==> src/rtl/ictrl_pkg.sv <==
// ictrl_pkg
//   Shared types and constants for the intersection controller.
//   - LT_* : 2-bit lamp encodings used on main_light / side_light.
//   - state_t : sequencer states; the enum values are the codes on the phase port.
package ictrl_pkg;

    localparam logic [1:0] LT_RED  = 2'b00;
    localparam logic [1:0] LT_GRN  = 2'b01;
    localparam logic [1:0] LT_YEL  = 2'b10;
    localparam logic [1:0] LT_DARK = 2'b11;

    typedef enum logic [2:0] {
        ALLRED_M = 3'd0,   // all-red clearance before main green
        MAIN_G   = 3'd1,
        MAIN_Y   = 3'd2,
        ALLRED_S = 3'd3,   // all-red clearance before side green
        SIDE_G   = 3'd4,
        SIDE_Y   = 3'd5,
        FLASH    = 3'd6    // night flash, only reachable with ICTRL_NIGHT_FLASH_EN
    } state_t;

endpackage

==> src/rtl/intersection_ctrl_phase_timer.sv <==
// phase_timer
//   Per-phase cycle counter. Clears to 0, otherwise counts up by one per
//   cycle and sticks at all-ones instead of wrapping, so an indefinitely
//   long phase never looks like a fresh one.
// Ports
//   clk    in   clock
//   reset  in   asynchronous, active-high; count -> 0
//   clear  in   synchronous clear (takes effect on the next edge)
//   count  out  CW-bit cycle count
module phase_timer #(
    parameter int CW = 8
) (
    input  logic          clk,
    input  logic          reset,
    input  logic          clear,
    output logic [CW-1:0] count
);

    always_ff @(posedge clk or posedge reset) begin
        if (reset)
            count <= '0;
        else if (clear)
            count <= '0;
        else if (count != '1)
            count <= count + 1'b1;
    end

endmodule

==> src/rtl/intersection_ctrl.sv <==
// intersection_ctrl
//   Main/side road light sequencer. Main rests on green; a latched side-road
//   request pre-empts it after the minimum main green. Yellow and all-red
//   clearance separate every conflicting phase. All times are in clk cycles.
//   Optional night flash is compiled in with `define ICTRL_NIGHT_FLASH_EN.
// Ports
//   clk         in   clock
//   reset       in   asynchronous, active-high (forces red/red at once)
//   side_req    in   side-road vehicle sensor, level, synchronous to clk
//   night       in   night-flash request (ICTRL_NIGHT_FLASH_EN builds only)
//   main_light  out  00 red, 01 green, 10 yellow, 11 dark (registered)
//   side_light  out  same encoding (registered)
//   phase       out  current state code (registered)
module intersection_ctrl
    import ictrl_pkg::*;
#(
    parameter int T_MAIN_MIN = 10,
    parameter int T_SIDE_MIN = 5,
    parameter int T_SIDE_MAX = 20,
    parameter int T_YEL      = 3,
    parameter int T_ALLRED   = 2,
    parameter int T_FLASH    = 4,
    parameter int CW         = 8
) (
    input  logic       clk,
    input  logic       reset,
    input  logic       side_req,
`ifdef ICTRL_NIGHT_FLASH_EN
    input  logic       night,
`endif
    output logic [1:0] main_light,
    output logic [1:0] side_light,
    output logic [2:0] phase
);

    // A state of length T exits on the cycle where timer == T-1.
    localparam logic [CW-1:0] L_MAIN  = CW'(T_MAIN_MIN - 1);
    localparam logic [CW-1:0] L_SMIN  = CW'(T_SIDE_MIN - 1);
    localparam logic [CW-1:0] L_SMAX  = CW'(T_SIDE_MAX - 1);
    localparam logic [CW-1:0] L_YEL   = CW'(T_YEL - 1);
    localparam logic [CW-1:0] L_ALLRD = CW'(T_ALLRED - 1);
    localparam logic [CW-1:0] L_FLASH = CW'(T_FLASH - 1);

    state_t        state, nxt;
    logic [CW-1:0] timer;
    logic          clr, flash_tog;
    logic          req_q, req_nxt;
    logic          dark, dark_nxt;
    logic [1:0]    ml_nxt, sl_nxt;
    logic          night_i;

`ifdef ICTRL_NIGHT_FLASH_EN
    assign night_i = night;
`else
    assign night_i = 1'b0;   // FLASH can never be entered
`endif

    phase_timer #(.CW(CW)) u_timer (
        .clk   (clk),
        .reset (reset),
        .clear (clr),
        .count (timer)
    );

    always_comb begin
        nxt       = state;
        flash_tog = 1'b0;
        case (state)
            ALLRED_M: if (timer == L_ALLRD) nxt = night_i ? FLASH : MAIN_G;
            MAIN_G:   if (timer >= L_MAIN && req_q) nxt = MAIN_Y;
            MAIN_Y:   if (timer == L_YEL) nxt = ALLRED_S;
            ALLRED_S: if (timer == L_ALLRD) nxt = night_i ? FLASH : SIDE_G;
            SIDE_G:   if ((timer >= L_SMIN && !side_req) || timer == L_SMAX) nxt = SIDE_Y;
            SIDE_Y:   if (timer == L_YEL) nxt = ALLRED_M;
            FLASH: begin
                if (!night_i)
                    nxt = ALLRED_M;
                else if (timer == L_FLASH)
                    flash_tog = 1'b1;
            end
            default:  nxt = ALLRED_M;
        endcase

        // Timer restarts on every state entry; in FLASH it also restarts on
        // each half-period so it doubles as the blink counter.
        clr = (nxt != state) || flash_tog;

        // Clear on entry to side green beats a same-edge set.
        req_nxt = req_q;
        if (state == ALLRED_S && nxt == SIDE_G)
            req_nxt = 1'b0;
        else if (side_req && state != SIDE_G)
            req_nxt = 1'b1;

        // Blink phase always starts lit (yellow/red) on entry to FLASH.
        dark_nxt = (state == FLASH && nxt == FLASH) ? (dark ^ flash_tog) : 1'b0;

        // Lights are decoded from the next state so they change on the same
        // edge as the state register.
        ml_nxt = LT_RED;
        sl_nxt = LT_RED;
        case (nxt)
            MAIN_G: ml_nxt = LT_GRN;
            MAIN_Y: ml_nxt = LT_YEL;
            SIDE_G: sl_nxt = LT_GRN;
            SIDE_Y: sl_nxt = LT_YEL;
            FLASH: begin
                ml_nxt = dark_nxt ? LT_DARK : LT_YEL;
                sl_nxt = dark_nxt ? LT_DARK : LT_RED;
            end
            default: ;
        endcase
    end

    always_ff @(posedge clk or posedge reset) begin
        if (reset) begin
            state      <= ALLRED_M;
            req_q      <= 1'b0;
            dark       <= 1'b0;
            main_light <= LT_RED;
            side_light <= LT_RED;
            phase      <= 3'd0;
        end else begin
            state      <= nxt;
            req_q      <= req_nxt;
            dark       <= dark_nxt;
            main_light <= ml_nxt;
            side_light <= sl_nxt;
            phase      <= nxt;
        end
    end

endmodule

==> config.mk <==
export PLATFORM = asap7
export DESIGN_NAME = intersection_ctrl
export DESIGN_NICKNAME = d
export VERILOG_FILES = /design/src/rtl/ictrl_pkg.sv /design/src/rtl/intersection_ctrl_phase_timer.sv /design/src/rtl/intersection_ctrl.sv
export SDC_FILE = /design/constraint.sdc
export NUM_CORES = 1
export LEC_CHECK = 0
export ABC_CLOCK_PERIOD_IN_PS = 360
export BUFFER_PORTS_ARGS = -buffer_cell BUFx2_ASAP7_75t_R
export CORE_UTILIZATION = 55
export CORNER = BC
export DETAILED_ROUTE_END_ITERATION = 7
export GPL_TIMING_DRIVEN = 0
export PLACE_DENSITY_LB_ADDON = 0.15
export REMOVE_ABC_BUFFERS = 1
export SLEW_MARGIN = 15
export SYNTH_ARGS = -nofsm -noshare
export SYNTH_HDL_FRONTEND = slang
export SYNTH_SLANG_ARGS = --single-unit
==> constraint.sdc <==
# times in ps, capacitances in fF
create_clock -name clk -period 360 [get_ports clk]
set_input_delay 54 -clock clk [delete_from_list [all_inputs] [get_ports clk]]
set_output_delay 54 -clock clk [all_outputs]
set_load 5 [all_outputs]
==> results of run 1 <==
-- cells by family (layout without fill, tap and decap cells) --
family	after synthesis	count (layout)
simple gates	47	47
compound gates	18	18
buf+inv	17	27
flops	16	16
other cells	1	16
xor+xnor	1	1
-- stage by stage --
step	instance area (um2)	util
floorplan	14.26	-
global placement	15.97	0.6612
detailed placement	15.97	0.6612
CTS	16.36	0.6775
global route	16.36	0.6775
finish	16.36	0.6775
-- flip-flops by register name, summed over array words and instances (netlist names) --
register       cells
main_light         2
u_timer.count      8
side_light         2
req_q              1
state              3
-- synth_stat cells --
cell / instances
OAI21x1_ASAP7_75t_R: 1
OAI22x1_ASAP7_75t_R: 1
BUFx3_ASAP7_75t_R: 1
AND2x2_ASAP7_75t_R: 2
NOR2x1_ASAP7_75t_R: 5
OR5x1_ASAP7_75t_R: 1
AOI22x1_ASAP7_75t_R: 1
AND4x1_ASAP7_75t_R: 3
OR4x1_ASAP7_75t_R: 1
INVx1_ASAP7_75t_R: 13
AO21x2_ASAP7_75t_R: 1
OR4x2_ASAP7_75t_R: 1
NAND2x1_ASAP7_75t_R: 5
AND4x2_ASAP7_75t_R: 3
BUFx2_ASAP7_75t_R: 1
BUFx6f_ASAP7_75t_R: 1
OR3x1_ASAP7_75t_R: 8
XOR2x2_ASAP7_75t_R: 1
AND5x1_ASAP7_75t_R: 5
AO32x1_ASAP7_75t_R: 1
OR2x2_ASAP7_75t_R: 3
AOI21x1_ASAP7_75t_R: 1
AND3x1_ASAP7_75t_R: 8
OA21x2_ASAP7_75t_R: 7
INVx2_ASAP7_75t_R: 1
TIEHIx1_ASAP7_75t_R: 1
OA22x2_ASAP7_75t_R: 2
NOR3x1_ASAP7_75t_R: 2
OA211x2_ASAP7_75t_R: 3
DFFASRHQNx1_ASAP7_75t_R: 16
-- area by class of cell --
| class | instances | area share |
|---|---|---|
| sequential | 16 | 0.3708 |
| inverter | 14 | 0.03832 |
| clock buffer | 4 | 0.02406 |
| tie | 16 | 0.04278 |
| timing repair buffer | 9 | 0.04011 |
| tap | 36 | 0.06417 |
| multi-input combinational | 66 | 0.4198 |
-- worst max path at each step --
stage	end	slack, ps
5_1_grt	u_timer.count[4]$_DFFE_PP0P_	118
3_5_place_dp	u_timer.count[4]$_DFFE_PP0P_	126
3_3_place_gp	u_timer.count[1]$_DFFE_PP0P_	126
2_1_floorplan	u_timer.count[1]$_DFFE_PP0P_	136
4_1_cts	u_timer.count[4]$_DFFE_PP0P_	124
6_report	u_timer.count[4]$_DFFE_PP0P_	121
-- layer usage --
metal / vias up / global-route usage / routed length [um]
M1: 394 / - / -
M2: 562 / 0.1410 / 92
M3: 56 / 0.1278 / 120
M4: 8 / 0.02022 / 21
M5: 0 / 0.01981 / 5
M6: 0 / 0 / 0
M7: - / 0 / 0
-- worst max-delay path, stage by stage, from the launching register on --
cell	delay [ps]
DFFASRHQNx1_ASAP7_75t_R	65
AND4x2_ASAP7_75t_R	39
AND4x2_ASAP7_75t_R	30
OR2x2_ASAP7_75t_R	19
AND5x1_ASAP7_75t_R	31
AO21x2_ASAP7_75t_R	20
OA211x2_ASAP7_75t_R	22
-- where the power goes --
| part | switching, mW | internal (mW) |
|---|---|---|
| clock | 0.0220 | 0.0237 |
| sequential | 0.0188 | 0.0667 |
| combinational | 0.0716 | 0.0549 |
==> insert_results.sql, run 1 <==
INSERT INTO impl_metrics (metric_group, metric, value, unit) VALUES
('status', 'run_status', 'finished, final reports clean', ''),
('timing', 'hold_slack', '40.22', 'ps'),
('logic_synthesis', 'seq_area_frac_synth', '0.4361', ''),
('cells_and_area', 'highest_count_cells_in_the_layout_ignoring_fill_and_taps', '16 x DFFASRHQNx1_ASAP7_75t_R, 16 x TIEHIx1_ASAP7_75t_R, 13 x INVx1_ASAP7_75t_R', ''),
('timing', 'timing_hold_violations_final', '0', ''),
('logic_synthesis', 'yosys.area_share.adder', '0', ''),
('clock_tree', 'post-cts-setup-buffers', '0', ''),
('power', 'power.static_leakage', '7.933', 'nW'),
('clock_tree', 'clock_tree.buffer_depth', '2', ''),
('run', 'drv.max_cap_violation_count', '0', ''),
('cells_and_area', 'stdcell_count', '161', ''),
('logic_synthesis', 'synth.area.top_cells', 'DFFASRHQNx1_ASAP7_75t_R 44%, OA21x2_ASAP7_75t_R 5.1%, AND3x1_ASAP7_75t_R 5.0%, OR3x1_ASAP7_75t_R 5.0%, AND5x1_ASAP7_75t_R 4.2%', ''),
('critical_path', 'path_class', 'reg2reg', ''),
('timing', 'timing.final.ws_setup', '121.2', 'ps'),
('timing', 'grt_setup_unrepaired', 'no', ''),
('route', 'post_drt_via_cell_ratio', '6.335', ''),
('placement', 'gpl.final_weighted_congestion', '0.4977', ''),
('timing', 'setup_viol_count_final', '0', ''),
('clock_tree', 'numCtsBuffers', '3', ''),
('logic_synthesis', 'synthesis.area', '13.91', 'um2'),
('cells_and_area', 'flow.area_growth_from_synthesis', '17.61', '%'),
('critical_path', 'required', '382', 'ps'),
('timing', 'final_max_slew_viol_count', '0', ''),
('global_routing', 'grt_first_pass_wirelength', '407', 'um'),
('global_routing', 'global_route.usage.total', '0.06310', ''),
('cells_and_area', 'register_area', '6.065', 'um2'),
('critical_path', 'worstReg2RegEnd', 'u_timer.count[4]$_DFFE_PP0P_', ''),
('critical_path', 'worst-r2r-cell-count', '6', ''),
('clock_tree', 'cts_repair_resize_count', '0', ''),
('route', 'drc', '0', ''),
('placement', 'dp_hpwl', '178', 'um'),
('die', 'initial_utilization', '0.5761', ''),
('cells_and_area', 'design.final.nets', '129', ''),
('timing', 'tns', '0', 'ps'),
('placement', 'io_buffer_count', '9', ''),
('global_routing', 'grt-ovfl-total', '0', ''),
('power', 'power_per_cell_area', '15760', 'nW/um2'),
('cells_and_area', 'layout.filler_cells', '136', ''),
('die', 'die_h', '7.028', 'um'),
('die', 'number_of_top_level_pins', '10', ''),
('logic_synthesis', 'yosysUniqueCellTypes', '30', ''),
('logic_synthesis', 'main_combinational_cell_family_by_area_after_synthesis', 'simple AND/OR/NAND/NOR gates', ''),
('route', 'postRouteWirelength', '240', 'um'),
('clock_tree', 'clock_tree.htree_level_count', '1', ''),
('clock_tree', 'insertion_delay', '33', 'ps'),
('timing', 'timing_worst_slew_pin_value', '95.15', 'ps'),
('die', 'die-area', '49.39', 'um2'),
('global_routing', 'grt_pass1_vias', '954', ''),
('power', 'total_power_consumption', '257.7', 'uW'),
('logic_synthesis', 'synth_top_cell_area_share', '0.4361', ''),
('logic_synthesis', 'simple_gate_share_of_the_synthesized_area', '0.3312', ''),
('route', 'drtPass1Iterations', '3', ''),
('clock_tree', 'clock_tree.root_cell', 'BUFx2_ASAP7_75t_R', ''),
('critical_path', 'worst-r2r-setup-slack', '121', 'ps'),
('clock_tree', 'tritoncts', 'done', ''),
('logic_synthesis', 'synth_compound_gate_area_share', '0.1509', ''),
('logic_synthesis', 'synth.avg_cell_area', '0.1391', 'um2'),
('cells_and_area', 'multi_input_gate_area', '6.867', 'um2'),
('min_path', 'holdCritPathClass', 'in2async', ''),
('timing', 'finalClockSkew', '2.509', 'ps'),
('critical_path', 'regToRegStartpoint', 'u_timer.count[6]$_DFFE_PP0P_', ''),
('timing', 'final.min_clock_period', '238.8', 'ps'),
('clock_tree', 'cts_hold_buffers', '0', ''),
('die', 'fp-row-count', '18', ''),
('logic_synthesis', 'syn-instance-count', '100', ''),
('global_routing', 'grt_start_max_net_pins', '17', ''),
('route', 'drt_iter0_drc', '25', ''),
('logic_synthesis', 'synth.largest_area_cell', 'DFFASRHQNx1_ASAP7_75t_R', ''),
('logic_synthesis', 'synth_xor_xnor_area_share', '0.01153', ''),
('critical_path', 'worst-endpoint-arrival', '261', 'ps'),
('timing', 'max_freq', '4187', 'MHz');
No activity file was read; power rests on OpenSTA's default activity.
==> run 2, diff against run 1 <==
--- a/config.mk
+++ b/config.mk
@@ -5,9 +5,9 @@
 export SDC_FILE = /design/constraint.sdc
 export NUM_CORES = 1
 export LEC_CHECK = 0
-export ABC_CLOCK_PERIOD_IN_PS = 360
+export ABC_CLOCK_PERIOD_IN_PS = 200
 export BUFFER_PORTS_ARGS = -buffer_cell BUFx2_ASAP7_75t_R
-export CORE_UTILIZATION = 55
+export CORE_UTILIZATION = 52
 export CORNER = BC
 export DETAILED_ROUTE_END_ITERATION = 7
 export GPL_TIMING_DRIVEN = 0
==> constraint.sdc (replaced) <==
# times in ps, capacitances in fF
create_clock -name clk -period 200 [get_ports clk]
set_input_delay 30 -clock clk [delete_from_list [all_inputs] [get_ports clk]]
set_output_delay 30 -clock clk [all_outputs]
set_load 5 [all_outputs]
==> run 2 against run 1 <==
  * The flow now finishes with violations (setup timing)
  * Die area increased by 4.1%
  * Largest power group unchanged
  * Design area increased by 9.1%
  * Clock skew decreased by 0.083 ps
  * Critical path type unchanged
  * Critical path depth increased by 1
==> insert_results.sql, run 2 (synthesized netlist as in run 1, its figures left out) <==
INSERT INTO impl_metrics (metric_group, metric, value, unit) VALUES
('status', 'run_status', 'finished with violations', ''),
('status', 'violations_in_the_final_reports', 'setup timing', ''),
('critical_path', 'worst-endpoint-arrival', '245', 'ps'),
('cells_and_area', 'layout.cells.most_common', 'BUFx3_ASAP7_75t_R', ''),
('run', 'drv.max_cap_violation_count', '0', ''),
('die', 'die_h', '7.171', 'um'),
('cells_and_area', 'flow.area_growth_from_synthesis', '28.30', '%'),
('critical_path', 'path_class', 'reg2reg', ''),
('cells_and_area', 'reg.largest.list', 'u_timer.count: 8 flops, state: 3 flops', ''),
('cells_and_area', 'layout-drive-gt1-share', '0.3944', ''),
('clock_tree', 'clkTransAtPathRegs', '20', 'ps'),
('route', 'dr_total_vias', '1118', ''),
('timing', 'timing.final.ws_setup', '-14.66', 'ps'),
('power', 'power_per_cell_area', '27260', 'nW/um2'),
('die', 'number_of_top_level_pins', '10', ''),
('route', 'route.antenna.remaining_nets', '0', ''),
('die', 'core', '24.93', 'um2'),
('critical_path', 'worst-r2r-cell-count', '7', ''),
('critical_path', 'critical_path.max_stage_delay', '58', 'ps'),
('timing', 'timing_hold_violations_final', '0', ''),
('timing', 'final_max_slew_viol_count', '0', ''),
('critical_path', 'worst-r2r-setup-slack', '-15', 'ps'),
('die', 'die-area', '51.42', 'um2'),
('cells_and_area', 'design.final.nets', '147', ''),
('timing', 'tns', '-102.2', 'ps'),
('cells_and_area', 'antenna-diode-count', '0', ''),
('global_routing', 'grt-ovfl-total', '0', ''),
('clock_tree', 'clock_tree.root_cell', 'BUFx2_ASAP7_75t_R', ''),
('cells_and_area', 'max_ffs_per_register', '8', ''),
('timing', 'worst_slew_margin_rel', '0.6982', ''),
('global_routing', 'grt_start_max_net_pins', '17', ''),
('timing', 'post-route-period-util', '1.073', ''),
('placement', 'gpl.final_weighted_congestion', '0.4595', ''),
('global_routing', 'grt_pass1_vias', '999', ''),
('route', 'post_drt_via_cell_ratio', '6.281', ''),
('route', 'postRouteWirelength', '259', 'um'),
('placement', 'preCtsSetupSlack', '-35.35', 'ps'),
('placement', 'io_buffer_count', '9', ''),
('die', 'fp-row-count', '18', ''),
('critical_path', 'required', '230', 'ps'),
('power', 'power.static_leakage', '10.23', 'nW'),
('critical_path', 'cp_max_fo', '8', ''),
('power', 'total_power_consumption', '486.4', 'uW'),
('placement', 'dp_hpwl', '179.1', 'um'),
('clock_tree', 'insertion_delay', '32', 'ps'),
('clock_tree', 'clock_tree.htree_level_count', '1', ''),
('clock_tree', 'cts_sinks', '16', ''),
('timing', 'setup_viol_count_final', '9', ''),
('clock_tree', 'cts_hold_buffers', '0', ''),
('global_routing', 'global_route.usage.total', '0.06574', ''),
('die', 'die-width', '7.171', 'um'),
('critical_path', 'worst_path_dominant_cell_family', 'simple AND/OR/NAND/NOR gates', ''),
('critical_path', 'regToRegStartpoint', 'u_timer.count[2]$_DFFE_PP0P_', ''),
('cells_and_area', 'largest_register', 'u_timer.count', ''),
('clock_tree', 'clock_tree.buffer_depth', '2', ''),
('route', 'drtPass1Iterations', '2', ''),
('clock_tree', 'tritoncts', 'done', ''),
('die', 'initial_utilization', '0.5579', ''),
('min_path', 'holdCritPathClass', 'in2async', ''),
('timing', 'grt_setup_unrepaired', 'yes', ''),
('power', 'ir_drop', '11.25', 'mV'),
('critical_path', 'total_stage_count_of_the_critical_path', '7', ''),
('route', 'drt_iter0_drc', '31', ''),
('critical_path', 'end_kind', 'flop', ''),
('cells_and_area', 'highest_count_cells_in_the_layout_ignoring_fill_and_taps', '18 x BUFx3_ASAP7_75t_R, 16 x DFFASRHQNx1_ASAP7_75t_R, 16 x TIEHIx1_ASAP7_75t_R', ''),
('critical_path', 'slowest_stage', 'DFFASRHQNx1_ASAP7_75t_R', ''),
('timing', 'timing_worst_slew_pin_value', '96.57', 'ps'),
('timing', 'final.min_clock_period', '214.7', 'ps'),
('critical_path', 'worstReg2RegEnd', 'u_timer.count[3]$_DFFE_PP0P_', ''),
('critical_path', 'crit_path_cell_trace', 'AND2x4 -> AND5x1 -> AOI21x1 -> INVx2 -> OR4x2 -> AO21x2 -> OA211x2', ''),
('global_routing', 'grt_first_pass_wirelength', '427', 'um'),
('route', 'drc', '0', ''),
('timing', 'max_freq', '4659', 'MHz'),
('critical_path', 'critical_path.startpoint_type', 'flop', ''),
('critical_path', 'critical_path_buf_inv_count', '1', ''),
('timing', 'finalClockSkew', '2.426', 'ps'),
('route', 'wl_per_cell', '1.455', 'um'),
('clock_tree', 'numCtsBuffers', '3', '');
-- run 2: cell count changes in the layout (fill, tap and decap cells not counted), sizes merged --
cell and delta:
BUF +17
-- run 2: layout make-up --
type / count / area (um2)
Clock buffer: 3 / 0.2187
Fill cell: 128 / 7.086
Inverter: 14 / 0.6415
Multi-Input combinational cell: 66 / 6.940
Sequential cell: 16 / 6.065
Tap cell: 36 / 1.050
Tie cell: 16 / 0.6998
Timing Repair Buffer: 27 / 2.231
-- run 2: report_power, final --
| part | total [mW] | leakage (nW) | switching [mW] | internal [mW] |
|---|---|---|---|---|
| combinational | 0.285 | 8.40 | 0.148 | 0.137 |
| sequential | 0.145 | 1.70 | 0.0246 | 0.120 |
| clock | 0.0562 | 0.130 | 0.0357 | 0.0205 |
| total | 0.486 | 10.2 | 0.208 | 0.278 |
-- run 2: per-layer routing --
metal	vias up	routed length [um]	track usage	share of wire
M4	7	30	0.01985	0.12
M2	612	94	0.1408	0.36
M3	70	130	0.1371	0.50
M6	0	0	0	0
M7	-	0	0	0
M5	0	5	0.02282	0.019
M1	429	-	-	-
-- run 2: worst max path at each step --
stage / startpoint / end / slack [ps]
after CTS: u_timer.count[2]$_DFFE_PP0P_ / u_timer.count[3]$_DFFE_PP0P_ / -13
final: u_timer.count[2]$_DFFE_PP0P_ / u_timer.count[3]$_DFFE_PP0P_ / -15
after global routing: u_timer.count[2]$_DFFE_PP0P_ / u_timer.count[3]$_DFFE_PP0P_ / -18
after detailed placement: u_timer.count[6]$_DFFE_PP0P_ / u_timer.count[3]$_DFFE_PP0P_ / -35
after global placement: u_timer.count[6]$_DFFE_PP0P_ / u_timer.count[1]$_DFFE_PP0P_ / -34
after floorplan: u_timer.count[6]$_DFFE_PP0P_ / u_timer.count[1]$_DFFE_PP0P_ / -24
-- run 2: per-stage QoR --
step	utilization	cells	cell area (um2)	hold WS, ps
2_1_floorplan	-	112	14.26	37.01
3_3_place_gp	0.6404	157	15.97	51.68
3_5_place_dp	0.6404	157	15.97	53.36
4_1_cts	0.7088	176	17.67	18.37
5_1_grt	0.7158	178	17.85	19.91
6_report	0.7158	178	17.85	17.91
-- run 2: timing repair --
| action | 4_1_cts | 5_1_grt |
|---|---|---|
| setup endpoints to repair | 10 | 9 |
| setup buffers | 16 | 2 |
| cloned | 0 | 0 |
| gates resized for setup | 3 | 0 |
| pin swaps | 8 | 1 |
==> run 3, diff against run 2 <==
--- a/config.mk
+++ b/config.mk
@@ -5,9 +5,9 @@
 export SDC_FILE = /design/constraint.sdc
 export NUM_CORES = 1
 export LEC_CHECK = 0
-export ABC_CLOCK_PERIOD_IN_PS = 200
+export ABC_CLOCK_PERIOD_IN_PS = 220
 export BUFFER_PORTS_ARGS = -buffer_cell BUFx2_ASAP7_75t_R
-export CORE_UTILIZATION = 52
+export CORE_UTILIZATION = 41
 export CORNER = BC
 export DETAILED_ROUTE_END_ITERATION = 7
 export GPL_TIMING_DRIVEN = 0
==> constraint.sdc (replaced) <==
# times in ps, capacitances in fF
create_clock -name clk -period 220 [get_ports clk]
set_input_delay 33 -clock clk [delete_from_list [all_inputs] [get_ports clk]]
set_output_delay 33 -clock clk [all_outputs]
set_load 5 [all_outputs]
==> run 3 against run 2 <==
  * The flow now finishes without violations
  * Hold slack gained 2.3 ps
  * First-iteration DRC count shrank 23%
  * Via count shrank 2.6%
  * Die area grew 19%
  * Non-clock buffer count shrank 4
  * Register-to-register slack gained 19 ps
  * Global-route usage shrank 0.99 points
  * Clock skew shrank 0.16 ps
  * Core utilization shrank 17 points
  * Critical path depth is the same
  * Count of clock-buffer cells in the layout grew 1
  * Largest power group unchanged
  * Highest routed layer unchanged
==> insert_results.sql, run 3 (synthesized netlist as in run 1, its figures left out) <==
INSERT INTO impl_metrics (metric_group, metric, value, unit) VALUES
('status', 'run_status', 'finished, final reports clean', ''),
('die', 'die-width', '7.824', 'um'),
('power', 'internal_power', '256.4', 'uW'),
('timing', 'hold_slack', '20.16', 'ps'),
('critical_path', 'required', '242', 'ps'),
('die', 'initial_utilization', '0.4246', ''),
('placement', 'post_dp_cell_area', '16.14', 'um2'),
('critical_path', 'cp_max_fo', '8', ''),
('timing', 'setup_viol_count_final', '0', ''),
('power', 'portion_of_total_power_attributed_to_the_clock_network', '0.168', ''),
('die', 'die_h', '7.824', 'um'),
('power', 'switchingPower', '190.4', 'uW'),
('power', 'share_seq_of_total_power', '0.298', ''),
('global_routing', 'grt_pass1_vias', '959', ''),
('cells_and_area', 'largest_register', 'u_timer.count', ''),
('cells_and_area', 'stdcell_area', '17.85', 'um2'),
('power', 'switching_share', '0.4262', ''),
('global_routing', 'grt_first_pass_wirelength', '431', 'um'),
('critical_path', 'worst_path_dominant_cell_family', 'simple AND/OR/NAND/NOR gates', ''),
('min_path', 'holdCritPathClass', 'in2async', ''),
('power', 'ir_drop', '12.42', 'mV'),
('power', 'total_power_consumption', '446.9', 'uW'),
('clock_tree', 'insertion_delay', '33', 'ps'),
('clock_tree', 'clkTransAtPathRegs', '21', 'ps'),
('power', 'power.static_leakage', '10.13', 'nW'),
('cells_and_area', 'design.final.nets', '143', ''),
('timing', 'grt_setup_unrepaired', 'yes', ''),
('clock_tree', 'numCtsBuffers', '3', ''),
('route', 'drc', '0', ''),
('run', 'drv.max_cap_violation_count', '0', ''),
('timing', 'final.min_clock_period', '215.8', 'ps'),
('timing', 'final_max_slew_viol_count', '0', ''),
('timing', 'worst_slew_margin_rel', '0.6944', ''),
('die', 'fp-row-count', '21', ''),
('power', 'power_per_cell_area', '25040', 'nW/um2'),
('critical_path', 'end_kind', 'flop', ''),
('cells_and_area', 'reg.largest.list', 'u_timer.count: 8 flops, state: 3 flops', ''),
('route', 'wl_per_cell', '1.464', 'um'),
('route', 'drtPass1Iterations', '2', ''),
('critical_path', 'critical_path_buf_inv_count', '2', ''),
('clock_tree', 'clock_tree.buffer_depth', '2', ''),
('timing', 'timing_worst_slew_pin_value', '97.78', 'ps'),
('route', 'post_drt_via_cell_ratio', '6.017', ''),
('global_routing', 'grt-ovfl-total', '0', ''),
('cells_and_area', 'max_ffs_per_register', '8', ''),
('critical_path', 'critical_path.max_stage_delay', '52', 'ps'),
('clock_tree', 'cts_sinks', '16', ''),
('critical_path', 'critical_path.startpoint_type', 'flop', ''),
('route', 'drt_iter0_drc', '24', ''),
('placement', 'gpl.final_weighted_congestion', '0.4749', ''),
('critical_path', 'slowest_stage', 'DFFASRHQNx1_ASAP7_75t_R', ''),
('timing', 'max_freq', '4634', 'MHz'),
('clock_tree', 'tritoncts', 'done', ''),
('clock_tree', 'clock_tree.htree_level_count', '1', ''),
('cells_and_area', 'highest_count_cells_in_the_layout_ignoring_fill_and_taps', '16 x DFFASRHQNx1_ASAP7_75t_R, 16 x TIEHIx1_ASAP7_75t_R, 14 x BUFx3_ASAP7_75t_R', ''),
('route', 'dr_total_vias', '1089', ''),
('die', 'number_of_top_level_pins', '10', ''),
('global_routing', 'grt_start_max_net_pins', '17', ''),
('critical_path', 'crit_path_cell_trace', 'BUFx3 -> INVx1 -> AND4x2 -> OR2x2 -> AND5x1 -> AO21x2 -> OA211x2', ''),
('critical_path', 'path_class', 'reg2reg', ''),
('timing', 'post-route-period-util', '0.9809', ''),
('route', 'postRouteWirelength', '265', 'um'),
('global_routing', 'global_route.usage.total', '0.05581', ''),
('die', 'core', '32.76', 'um2'),
('timing', 'timing_hold_violations_final', '0', ''),
('placement', 'io_buffer_count', '9', ''),
('placement', 'dp_hpwl', '175.3', 'um'),
('cells_and_area', 'flow.area_growth_from_synthesis', '28.30', '%'),
('clock_tree', 'clock_tree.root_cell', 'BUFx2_ASAP7_75t_R', ''),
('power', 'comb_power_share', '0.534', ''),
('cells_and_area', 'antenna-diode-count', '0', ''),
('cells_and_area', 'layout.filler_cells', '179', ''),
('critical_path', 'worst-endpoint-arrival', '238', 'ps'),
('cells_and_area', 'layout-drive-gt1-share', '0.3813', ''),
('route', 'route.antenna.remaining_nets', '0', ''),
('timing', 'tns', '0', 'ps'),
('die', 'die-area', '61.22', 'um2'),
('timing', 'finalClockSkew', '2.268', 'ps'),
('cells_and_area', 'fin_util', '0.5447', '');
run 3: cell types whose count changed in the layout (fill, tap and decap cells not counted):
cell	change
BUFx3_ASAP7_75t_R	-4
BUFx8_ASAP7_75t_R	+1
run 3: through the flow:
step                instances  setup slack [ps]
floorplan                 112            -3.964
global placement          163            -13.39
detailed placement        163            -14.29
CTS                       177           -0.6436
global route              181           -0.4541
finish                    181             4.204
run 3: final timing paths:
| check | cells past startpoint | end | start | slack, ps |
|---|---|---|---|---|
| min in group clk | 4 | req_q$_DFFE_PP0P_ | side_req | 25 |
| worst min-delay path | 2 | u_timer.count[1]$_DFFE_PP0P_ | reset | 20 |
| worst max register to register | 7 | u_timer.count[4]$_DFFE_PP0P_ | u_timer.count[1]$_DFFE_PP0P_ | 4 |
| worst max-delay path | 7 | u_timer.count[4]$_DFFE_PP0P_ | u_timer.count[1]$_DFFE_PP0P_ | 4 |
| worst min register to register | 2 | req_q$_DFFE_PP0P_ | req_q$_DFFE_PP0P_ | 53 |
| max in group asynchronous | 2 | u_timer.count[7]$_DFFE_PP0P_ | reset | 183 |
run 3: final cells by class:
class                      count  area [um2]  share of cell area
clock buffer                   4      0.3937             0.02206
inverter                      14      0.6415             0.03595
multi-input combinational     66       6.940              0.3889
sequential                    16       6.065              0.3399
tap                           42       1.225             0.06863
tie                           16      0.6998             0.03922
timing repair buffer          23       1.881              0.1054
run 3: what timing repair did:
item | 4_1_cts | 5_1_grt
gates resized for setup | 2 | 1
hold buffers | 0 | 0
setup endpoints to repair | 9 | 4
setup buffers | 10 | 4
pin swaps | 1 | 2
run 3: power groups by stage:
stage | registers (mW) | clock network (mW) | logic (mW)
after floorplan | 0.137 | 0 | 0.177
after global placement | 0.142 | 0 | 0.205
after detailed placement | 0.142 | 0 | 0.207
after CTS | 0.134 | 0.0769 | 0.226
after global routing | 0.135 | 0.0798 | 0.246
final | 0.133 | 0.0753 | 0.239
run 3: metal layers:
layer / track usage / up-vias / wire length [um]
M2: 0.1272 / 598 / 104
M3: 0.1108 / 58 / 133
M7: 0 / - / 0
M4: 0.01736 / 11 / 20
M6: 0 / 0 / 0
M5: 0.01873 / 0 / 6
M1: - / 422 / -
